File: config.mk
export PLATFORM = ihp-sg13g2
export DESIGN_NAME = led_dimmer
export DESIGN_NICKNAME = d
export VERILOG_FILES = /design/src/rtl/led_dimmer_pkg.sv /design/src/rtl/button_debounce.sv /design/src/rtl/led_dimmer.sv
export SDC_FILE = /design/constraint.sdc
export NUM_CORES = 1
export LEC_CHECK = 0
export BUFFER_PORTS_ARGS = -buffer_cell sg13g2_buf_2
export CAP_MARGIN = 20
export CORE_MARGIN = 20
export CORE_UTILIZATION = 47
export CTS_CLUSTER_SIZE = 4
export DETAILED_ROUTE_END_ITERATION = 8
export GPL_TIMING_DRIVEN = 0
export PLACE_DENSITY = 0.77
export SLEW_MARGIN = 20
export SYNTH_ARGS = -nofsm -noshare
export SYNTH_HDL_FRONTEND = slang
export SYNTH_SLANG_ARGS = --single-unit
File: constraint.sdc
create_clock -name clock -period 1.2 [get_ports clock]
set_clock_uncertainty 0.1 [all_clocks]
set_input_delay 0.06 -clock clock [delete_from_list [all_inputs] [get_ports clock]]
set_output_delay 0.06 -clock clock [all_outputs]
set_load 0.005 [all_outputs]
File: src/rtl/led_dimmer_pkg.sv
// Shared constants and saturating level arithmetic for the LED PWM dimmer.
// Both the top level and the button debouncer import this package.
package led_dimmer_pkg;

  localparam int DEF_CHANNELS        = 9;
  localparam int DEF_PWM_BITS        = 8;
  localparam int DEF_PRESCALE        = 16;
  localparam int DEF_DEBOUNCE_CYCLES = 1_000_000;
  localparam int DEF_LEVEL_STEP      = 16;
  localparam int DEF_LEVEL_RESET     = 32;

  typedef enum logic [1:0] {
    LVL_HOLD = 2'd0,
    LVL_UP   = 2'd1,
    LVL_DOWN = 2'd2
  } level_op_e;

  function automatic int level_max(input int pwm_bits);
    return (1 << pwm_bits) - 1;
  endfunction

  localparam int LEVEL_MAX = level_max(DEF_PWM_BITS);

  // Operands are at most PWM_BITS wide, so 32-bit arithmetic cannot overflow
  // and matches the PWM_BITS+1 intermediate before clamping.
  function automatic int unsigned sat_add(input int unsigned value,
                                          input int unsigned step,
                                          input int unsigned max_value);
    int unsigned sum;
    sum = value + step;
    return (sum > max_value) ? max_value : sum;
  endfunction

  function automatic int unsigned sat_sub(input int unsigned value,
                                          input int unsigned step);
    return (value < step) ? 0 : value - step;
  endfunction

  // Simultaneous presses cancel out.
  function automatic level_op_e decode_level_op(input logic up, input logic down);
    level_op_e op;
    op = LVL_HOLD;
    if (up && !down) op = LVL_UP;
    else if (down && !up) op = LVL_DOWN;
    return op;
  endfunction

endpackage

File: src/rtl/button_debounce.sv
// Raw push-button conditioning: 2-flop synchroniser, debounce counter that
// accepts a new level after DEBOUNCE_CYCLES disagreeing cycles, and a press pulse.
module button_debounce
  import led_dimmer_pkg::*;
#(
  parameter int DEBOUNCE_CYCLES = DEF_DEBOUNCE_CYCLES
) (
  input  logic clock,
  input  logic reset_,
  input  logic btn_i,
  output logic press_o
);

  localparam int CNT_W = (DEBOUNCE_CYCLES > 1) ? $clog2(DEBOUNCE_CYCLES + 1) : 1;
  localparam logic [CNT_W-1:0] CNT_LAST = CNT_W'(DEBOUNCE_CYCLES - 1);

  logic             sync1_q, sync2_q;
  logic             stable_q, stable_d;
  logic             stable_dly_q;
  logic             press_q, press_d;
  logic [CNT_W-1:0] cnt_q, cnt_d;

  // NOTE: every always_comb output is given a default first so no latch is inferred.
  always_comb begin
    stable_d = stable_q;
    cnt_d    = cnt_q;
    if (sync2_q == stable_q) begin
      cnt_d = '0;
    end else if (cnt_q == CNT_LAST) begin
      stable_d = sync2_q;
      cnt_d    = '0;
    end else begin
      cnt_d = cnt_q + 1'b1;
    end
    press_d = stable_q & ~stable_dly_q;
  end

  // NOTE: sequential state uses non-blocking assignments so every flop samples pre-edge values.
  always_ff @(posedge clock or negedge reset_) begin
    if (!reset_) begin
      sync1_q      <= 1'b0;
      sync2_q      <= 1'b0;
      stable_q     <= 1'b0;
      stable_dly_q <= 1'b0;
      press_q      <= 1'b0;
      cnt_q        <= '0;
    end else begin
      sync1_q      <= btn_i;
      sync2_q      <= sync1_q;
      stable_q     <= stable_d;
      stable_dly_q <= stable_q;
      press_q      <= press_d;
      cnt_q        <= cnt_d;
    end
  end

  assign press_o = press_q;

endmodule

File: src/rtl/led_dimmer.sv
// PWM brightness stage: gates the pattern generator's colour channels with a
// shared PWM waveform whose duty is stepped by two debounced push-buttons.
module led_dimmer
  import led_dimmer_pkg::*;
#(
  parameter int CHANNELS        = DEF_CHANNELS,
  parameter int PWM_BITS        = DEF_PWM_BITS,
  parameter int PRESCALE        = DEF_PRESCALE,
  parameter int DEBOUNCE_CYCLES = DEF_DEBOUNCE_CYCLES,
  parameter int LEVEL_STEP      = DEF_LEVEL_STEP,
  parameter int LEVEL_RESET     = DEF_LEVEL_RESET
) (
  input  logic                clock,
  input  logic                reset_,
  input  logic                btn_up,
  input  logic                btn_down,
  input  logic [CHANNELS-1:0] led_in,
  output logic [CHANNELS-1:0] led_out,
  output logic [PWM_BITS-1:0] level
);

  localparam int PS_W    = (PRESCALE > 1) ? $clog2(PRESCALE) : 1;
  localparam int LVL_MAX = level_max(PWM_BITS);
  localparam logic [PS_W-1:0]     PS_LAST   = PS_W'(PRESCALE - 1);
  localparam logic [PWM_BITS-1:0] LVL_RESET = PWM_BITS'(LEVEL_RESET);

  logic [PS_W-1:0]     ps_q, ps_d;
  logic [PWM_BITS-1:0] pwm_cnt_q, pwm_cnt_d;
  logic [PWM_BITS-1:0] active_level_q, active_level_d;
  logic [PWM_BITS-1:0] level_q, level_d;
  logic [CHANNELS-1:0] led_out_q, led_out_d;
  logic                tick;
  logic                period_start;
  logic                gate_open;
  logic                up_press, down_press;

  button_debounce #(.DEBOUNCE_CYCLES(DEBOUNCE_CYCLES)) u_btn_up (
    .clock   (clock),
    .reset_  (reset_),
    .btn_i   (btn_up),
    .press_o (up_press)
  );

  button_debounce #(.DEBOUNCE_CYCLES(DEBOUNCE_CYCLES)) u_btn_down (
    .clock   (clock),
    .reset_  (reset_),
    .btn_i   (btn_down),
    .press_o (down_press)
  );

  assign tick         = (ps_q == PS_LAST);
  assign period_start = tick && (pwm_cnt_q == '1);
  assign gate_open    = (pwm_cnt_q < active_level_q);

  // The duty latched at period start keeps a level change from truncating a period.
  always_comb begin
    ps_d           = tick ? '0 : ps_q + 1'b1;
    pwm_cnt_d      = tick ? pwm_cnt_q + 1'b1 : pwm_cnt_q;
    active_level_d = period_start ? level_q : active_level_q;
    led_out_d      = led_in & {CHANNELS{gate_open}};
  end

  always_comb begin
    level_d = level_q;
    case (decode_level_op(up_press, down_press))
      LVL_UP:   level_d = PWM_BITS'(sat_add(32'(level_q), LEVEL_STEP, LVL_MAX));
      LVL_DOWN: level_d = PWM_BITS'(sat_sub(32'(level_q), LEVEL_STEP));
      default:  level_d = level_q;
    endcase
  end

  always_ff @(posedge clock or negedge reset_) begin
    if (!reset_) begin
      ps_q           <= '0;
      pwm_cnt_q      <= '0;
      active_level_q <= LVL_RESET;
      level_q        <= LVL_RESET;
      led_out_q      <= '0;
    end else begin
      ps_q           <= ps_d;
      pwm_cnt_q      <= pwm_cnt_d;
      active_level_q <= active_level_d;
      level_q        <= level_d;
      led_out_q      <= led_out_d;
    end
  end

  assign led_out = led_out_q;
  assign level   = level_q;

endmodule

# Word level (Yosys, flattened, before mapping)
# Index checks and enable logic that the tools add are counted.
dict set report word_totals {
  reg_bits 87
  out_inout_bits 17
  elab_cells 59
}
dict set report op_classes {
  add_sub_neg 6
  magnitude_cmp 3
  n_eq_ne 8
  mux 10
  bitwise_logic 7
  reduce_logical 8
}
# op n
set op_table {}
lappend op_table {{20-bit two-way mux} 4}
lappend op_table {{20-bit by 1-bit adder with 20-bit output, second input constant} 2}
lappend op_table {{20-bit == test, second input constant} 2}
lappend op_table {{8-bit two-way mux} 2}
lappend op_table {{8-bit one-hot mux with 2 select lines} 1}
lappend op_table {{8-bit by 5-bit adder with 9-bit output, second input constant} 1}
lappend op_table {{9-bit bitwise AND} 1}
lappend op_table {{9-bit by 8-bit greater-than comparator with 1-bit output, second input constant} 1}
lappend op_table {{8-bit by 1-bit adder with 8-bit output, second input constant} 1}
lappend op_table {{8-bit == test, second input constant} 1}
lappend op_table {{8-bit by 5-bit less-than comparator with 1-bit output, second input constant} 1}
lappend op_table {{8-bit less-than comparator} 1}
lappend op_table {{8-bit by 5-bit subtractor with 8-bit output, second input constant} 1}
lappend op_table {{4-bit by 1-bit adder with 4-bit output, second input constant} 1}
lappend op_table {{4-bit == test, second input constant} 1}
lappend op_table {{2-bit two-way mux} 2}
lappend op_table {{4-bit two-way mux} 1}
lappend op_table {{1-bit inverter} 4}
lappend op_table {{2-bit AND reduction} 2}
lappend op_table {{1-bit logical AND} 3}
lappend op_table {{1-bit bitwise AND} 2}
lappend op_table {{1-bit == test} 2}
lappend op_table {{2-bit by 1-bit == test with 1-bit output, second input constant} 1}
lappend op_table {{2-bit == test, second input constant} 1}
lappend op_table {{other kinds (2)} 3}

# Logic depth before layout (Yosys ltp)
dict set report logic_depth {
  word_depth 6
  depth_mapped 5
  ltp_nobuf 4
}

# Modules after synthesis
# A second synthesis with hierarchy kept.
dict set report hier_totals {
  cells_unflattened 383
  area_unflattened_um2 7032.6
}
# module n_inst cells_per_inst area_each_um2
set modules_own_cells {}
lappend modules_own_cells {button_debounce 2 120 2211.8}
lappend modules_own_cells {led_dimmer 1 143 2609.1}

# Worst setup path after synthesis
# OpenSTA, ideal clock, no wires.
dict set report synth_timing {
  path_type {reg2reg}
  start {register u_btn_down.cnt_q[0]}
  end {register u_btn_down.cnt_q[17]}
  setup_time_ns 0.122
  arrival_ns 1.014
  required_ns 0.978
  slack_ns -0.036
  stages_incl_launch_ff 6
  n_path_buf 1
  period_less_slack_ns 1.236
  path_cell_list {dfrbpq_1 > and4_1 > buf_8 > nand4_1 > nor3_1 > mux2_1}
}
dict set report synth_between {
  elab_chain_len 3
  elab_cells_between_ends 4
  cone_classes {add/sub (1); eq/ne (1); mux (2)}
}
# element line_no
set synth_lines {}
lappend synth_lines {{start, declared} button_debounce.sv:21} ;# logic [CNT_W-1:0] cnt_q, cnt_d;
lappend synth_lines {{start signal, assigned} button_debounce.sv:53} ;# cnt_q <= cnt_d;
lappend synth_lines {{20-bit by 1-bit adder with 20-bit output or 20-bit == test (tied branches)} {button_debounce.sv:33, button_debounce.sv:29}}
lappend synth_lines {{20-bit two-way mux (*)} button_debounce.sv:29} ;# end else if (cnt_q == CNT_LAST) begin
lappend synth_lines {{20-bit two-way mux (*)} button_debounce.sv:27} ;# if (sync2_q == stable_q) begin
lappend synth_lines {{net u_btn_down.cnt_d[17]} button_debounce.sv:21}
# The timed path passes the listed nets; every way through them passes the cells marked *.
# A chain may end at the register's enable or synchronous reset.

# Final worst setup path
dict set report layout_timing {
  start {register u_btn_up.cnt_q[10]}
  end {register u_btn_up.cnt_q[16]}
}
dict set report layout_between {
  elab_chain_len 3
  elab_cells_between_ends 4
  cone_classes {add/sub (1); eq/ne (1); mux (2)}
}
# element line_no
set layout_lines {}
lappend layout_lines {{start, declared} button_debounce.sv:21}
lappend layout_lines {{start signal, assigned} button_debounce.sv:53}
lappend layout_lines {{20-bit by 1-bit adder with 20-bit output or 20-bit == test (tied branches)} {button_debounce.sv:33, button_debounce.sv:29}}
lappend layout_lines {{20-bit two-way mux (*)} button_debounce.sv:29}
lappend layout_lines {{20-bit two-way mux (*)} button_debounce.sv:27}
lappend layout_lines {{net u_btn_up.cnt_d[16]} button_debounce.sv:21}
# Marks and branches as above.

==> qor.txt <==
VDD IR max -> 12.8 mV
Post-synthesis cell area -> 6930 sq um
Slew @ Worst Pin -> 255 ps
TAP cells -> 0
Final Hold Viols -> 0
Routed wire length -> 12,400 um
Leak Pwr -> 407 nW
Initial Util -> 0.489
Reg-to-Reg Start -> u_btn_up.cnt_q[10]
Post-Place Cells -> 428
WL/cell -> 23.9 um
Max-slew headroom -> 0.898
MaxCap Viol Count -> 0
Synth Warn # -> 1
Via density -> 6.32
Number of global-route vias before repair -> 3,041
RSZ-0062 raised after global routing -> yes
Pin count of the biggest net entering global routing -> 17
Slew Limit Fails -> 0
DRT Pass-1 Iters -> 4
Slack of the critical path -> -72.5 ps
Sw Pwr -> 0.000829 W
WHS -> 85.9 ps
H-tree depth -> 4
Clk pwr share -> 0.317
Core area -> 14,200 sq um
Crit path time final -> 1270 ps
Post-synthesis sequential area ratio -> 0.572
Register area -> 4010 sq um
FILL cells -> 677
Area growth syn-to-layout -> 24.6%
Routed wl Metal4 -> 646 um
Post-DP HPWL -> 7930 um
Row cnt -> 31
Clock Path Buffers -> 2
Sw frac -> 0.148
Critical Path End Type -> register
DRT Metal2 WL -> 6720 um
Multi-input gate area -> 2790 sq um
DRT iter0 DRCs -> 204
Post-route DRC -> 0
# IOs -> 30
P per Cell Area -> 650 nW/um^2
Mean Syn Cell Area -> 18.6 sq um
Global-route wire length before repair -> 18,600 um
Nets -> 517
Die ar. -> 26,100 sq um
Grt ovf -> 0
Die Span Y -> 161 um
Clk root buf -> buf_4
Worst reg2reg setup slack -> -70 ps
Max-fanout violation count -> 1
Kind of critical path -> register to register
Worst path required time -> 1300 ps
CTS Buf Count -> 17
Gr usage total -> 0.0612
Sequential Power Share -> 0.655
Worst R2R End -> u_btn_up.cnt_q[16]
Setup_tns -> -267 ps
Post-Layout Cell Count -> 517
CP Max Fanout -> 4
Final Core Density -> 0.609
Internal -> 0.00478 W
Worst skew pair latency -> 340 ps
CP Launch Point -> u_btn_up.cnt_q[10]
DR vias -> 3,269
Period utilization -> 1.06
R2R depth -> 5
Gpl congestion -> 0.510
Library cells used by synthesis -> 28
FF+latch count, synth -> 81
DR WL Metal3 -> 5000 um
Routed Antenna Nets -> 0
F_max -> 786 MHz
Pre-CTS worst setup slack -> -353 ps
Status -> finished, violations left
HP Start -> btn_down
CP startpoint kind -> register
Initial antenna violation count -> 0
Failing checks -> max-fanout violations, negative setup slack
CTS clk-pin slew, worst paths -> 40 ps
Layout cell share with drive strength beyond 1 -> 0.205
Antenna cells -> 0
Die width -> 161 um
Hold/Removal Path Class -> input port to register
Gate power share -> 0.028
Clock sinks -> 81
Hold Path Depth -> 2
IO Port Bufs -> 29
Mapped Cells -> 373
Syn_nets -> 386
Worst min-delay path endpoint -> u_btn_down.sync1_q
Final Setup Violations -> 8
CTS tree -> done
WP data arrival -> 1380 ps
[placed cells by master, fill, tap and decap left out, types with 8 or more instances in the layout]
cell type | synthesis | final
buf_2 | 0 | 41
xnor2_1 | 23 | 23
xor2_1 | 14 | 14
o21ai_1 | 17 | 17
buf_1 | 16 | 69
nor2_1 | 33 | 33
nand4_1 | 12 | 12
nor3_1 | 22 | 19
a21oi_1 | 15 | 13
mux2_1 | 11 | 11
nand3_1 | 13 | 13
buf_8 | 1 | 19
dfrbpq_1 | 81 | 57
nand2b_1 | 9 | 8
inv_1 | 24 | 39
dlygate4sd3_1 | 0 | 11
dfrbpq_2 | 0 | 24
nand2_1 | 20 | 20
[cell type report]
| cell class | count | area share |
|---|---|---|
| repair buffers | 115 | 0.128 |
| clock inverters | 15 | 0.00945 |
| plain buffers | 14 | 0.0141 |
| clock buffers | 17 | 0.0454 |
| inverters | 24 | 0.0151 |
| multi-input cells | 251 | 0.324 |
| flip-flops and latches | 81 | 0.464 |
[state kept, by name (all words and copies together), names as in the netlist]
register and cells:
u_btn_down.cnt_q 20, u_btn_up.cnt_q 20, led_out 9, pwm_cnt_q 8, active_level_q 5, level 5
ps_q 4, u_btn_down.press_o 1, u_btn_down.stable_dly_q 1, u_btn_down.stable_q 1, u_btn_down.sync1_q 1, u_btn_down.sync2_q 1
u_btn_up.press_o 1, u_btn_up.stable_dly_q 1, u_btn_up.stable_q 1, u_btn_up.sync1_q 1, u_btn_up.sync2_q 1
[stage by stage]
stage	cell area (sq um)	total power [W]
3_3_place_gp	7200	0.00382
4_1_cts	8410	0.00563
2_1_floorplan	6940	0.00375
6_report	8640	0.00561
3_5_place_dp	7390	0.00383
5_1_grt	8640	0.00576
[kinds of logic (layout without fill, tap and decap cells)]
group / after synthesis / count (layout) / synth area share
simple gates: 159 / 159 / 0.217
xor+xnor: 37 / 37 / 0.0775
buf+inv: 41 / 185 / 0.0390
mux: 11 / 11 / 0.0288
compound gates: 44 / 44 / 0.0654
flops: 81 / 81 / 0.572
[per-layer routing]
| layer | GRT usage | part of all wire |
|---|---|---|
| Metal5 | 0 | 0 |
| Metal4 | 0.00105 | 0.052 |
| Metal3 | 0.0911 | 0.40 |
| Metal2 | 0.161 | 0.54 |
[what timing repair did]
item | 4_1_cts | 5_1_grt
pin swaps | 21 | 21
setup endpoints to repair | 42 | 50
hold buffers | 11 | 0
setup buffers | 27 | 22
gates resized for setup | 32 | 23
hold endpoints to repair | 11 | 0
[synth_stat cells]
cell type / n / area, sq um
nor3_2: 1 / 16.3
buf_8: 1 / 23.6
nand2_1: 20 / 145
a221oi_1: 7 / 102
mux2_1: 11 / 200
and4_1: 9 / 131
or2_1: 3 / 27.2
and2_1: 7 / 63.5
nor2_1: 33 / 240
inv_1: 24 / 131
and3_1: 2 / 25.4
or4_1: 3 / 43.5
or3_1: 7 / 88.9
a22oi_1: 1 / 10.8
nand3_1: 13 / 118
a21oi_1: 15 / 136
buf_1: 16 / 116
xnor2_1: 23 / 334
dfrbpq_1: 81 / 3970
nor2b_1: 5 / 45.4
xor2_1: 14 / 203
nand4_1: 12 / 131
nor4_1: 9 / 98.0
a21o_1: 4 / 50.8
nand2b_1: 9 / 81.6
o21ai_1: 17 / 154
nand3b_1: 4 / 50.8
nor3_1: 22 / 200
[worst max-delay path by stage]
stage / to / slack [ps]
2_1_floorplan: u_btn_down.cnt_q[17] / -10
3_3_place_gp: ps_q[2] / -200
3_5_place_dp: u_btn_down.cnt_q[19] / -350
4_1_cts: u_btn_up.cnt_q[19] / -30
5_1_grt: u_btn_up.cnt_q[16] / -140
6_report: u_btn_up.cnt_q[16] / -70
[worst max-delay path, stage by stage, from the launching register on]
cell	delay [ps]
dfrbpq_2	210
nand4_1	220
or4_1	310
buf_2	110
o21ai_1	100
a221oi_1	90
[power by group through the flow]
stage	logic, W	clock network (W)	registers (W)
global placement	0.0000996	0	0.00372
finish	0.000156	0.00178	0.00368
CTS	0.000155	0.00180	0.00368
detailed placement	0.000117	0	0.00371
global route	0.000171	0.00191	0.00368
floorplan	0.0000349	0	0.00371
Power figures use the tool's default switching activity.
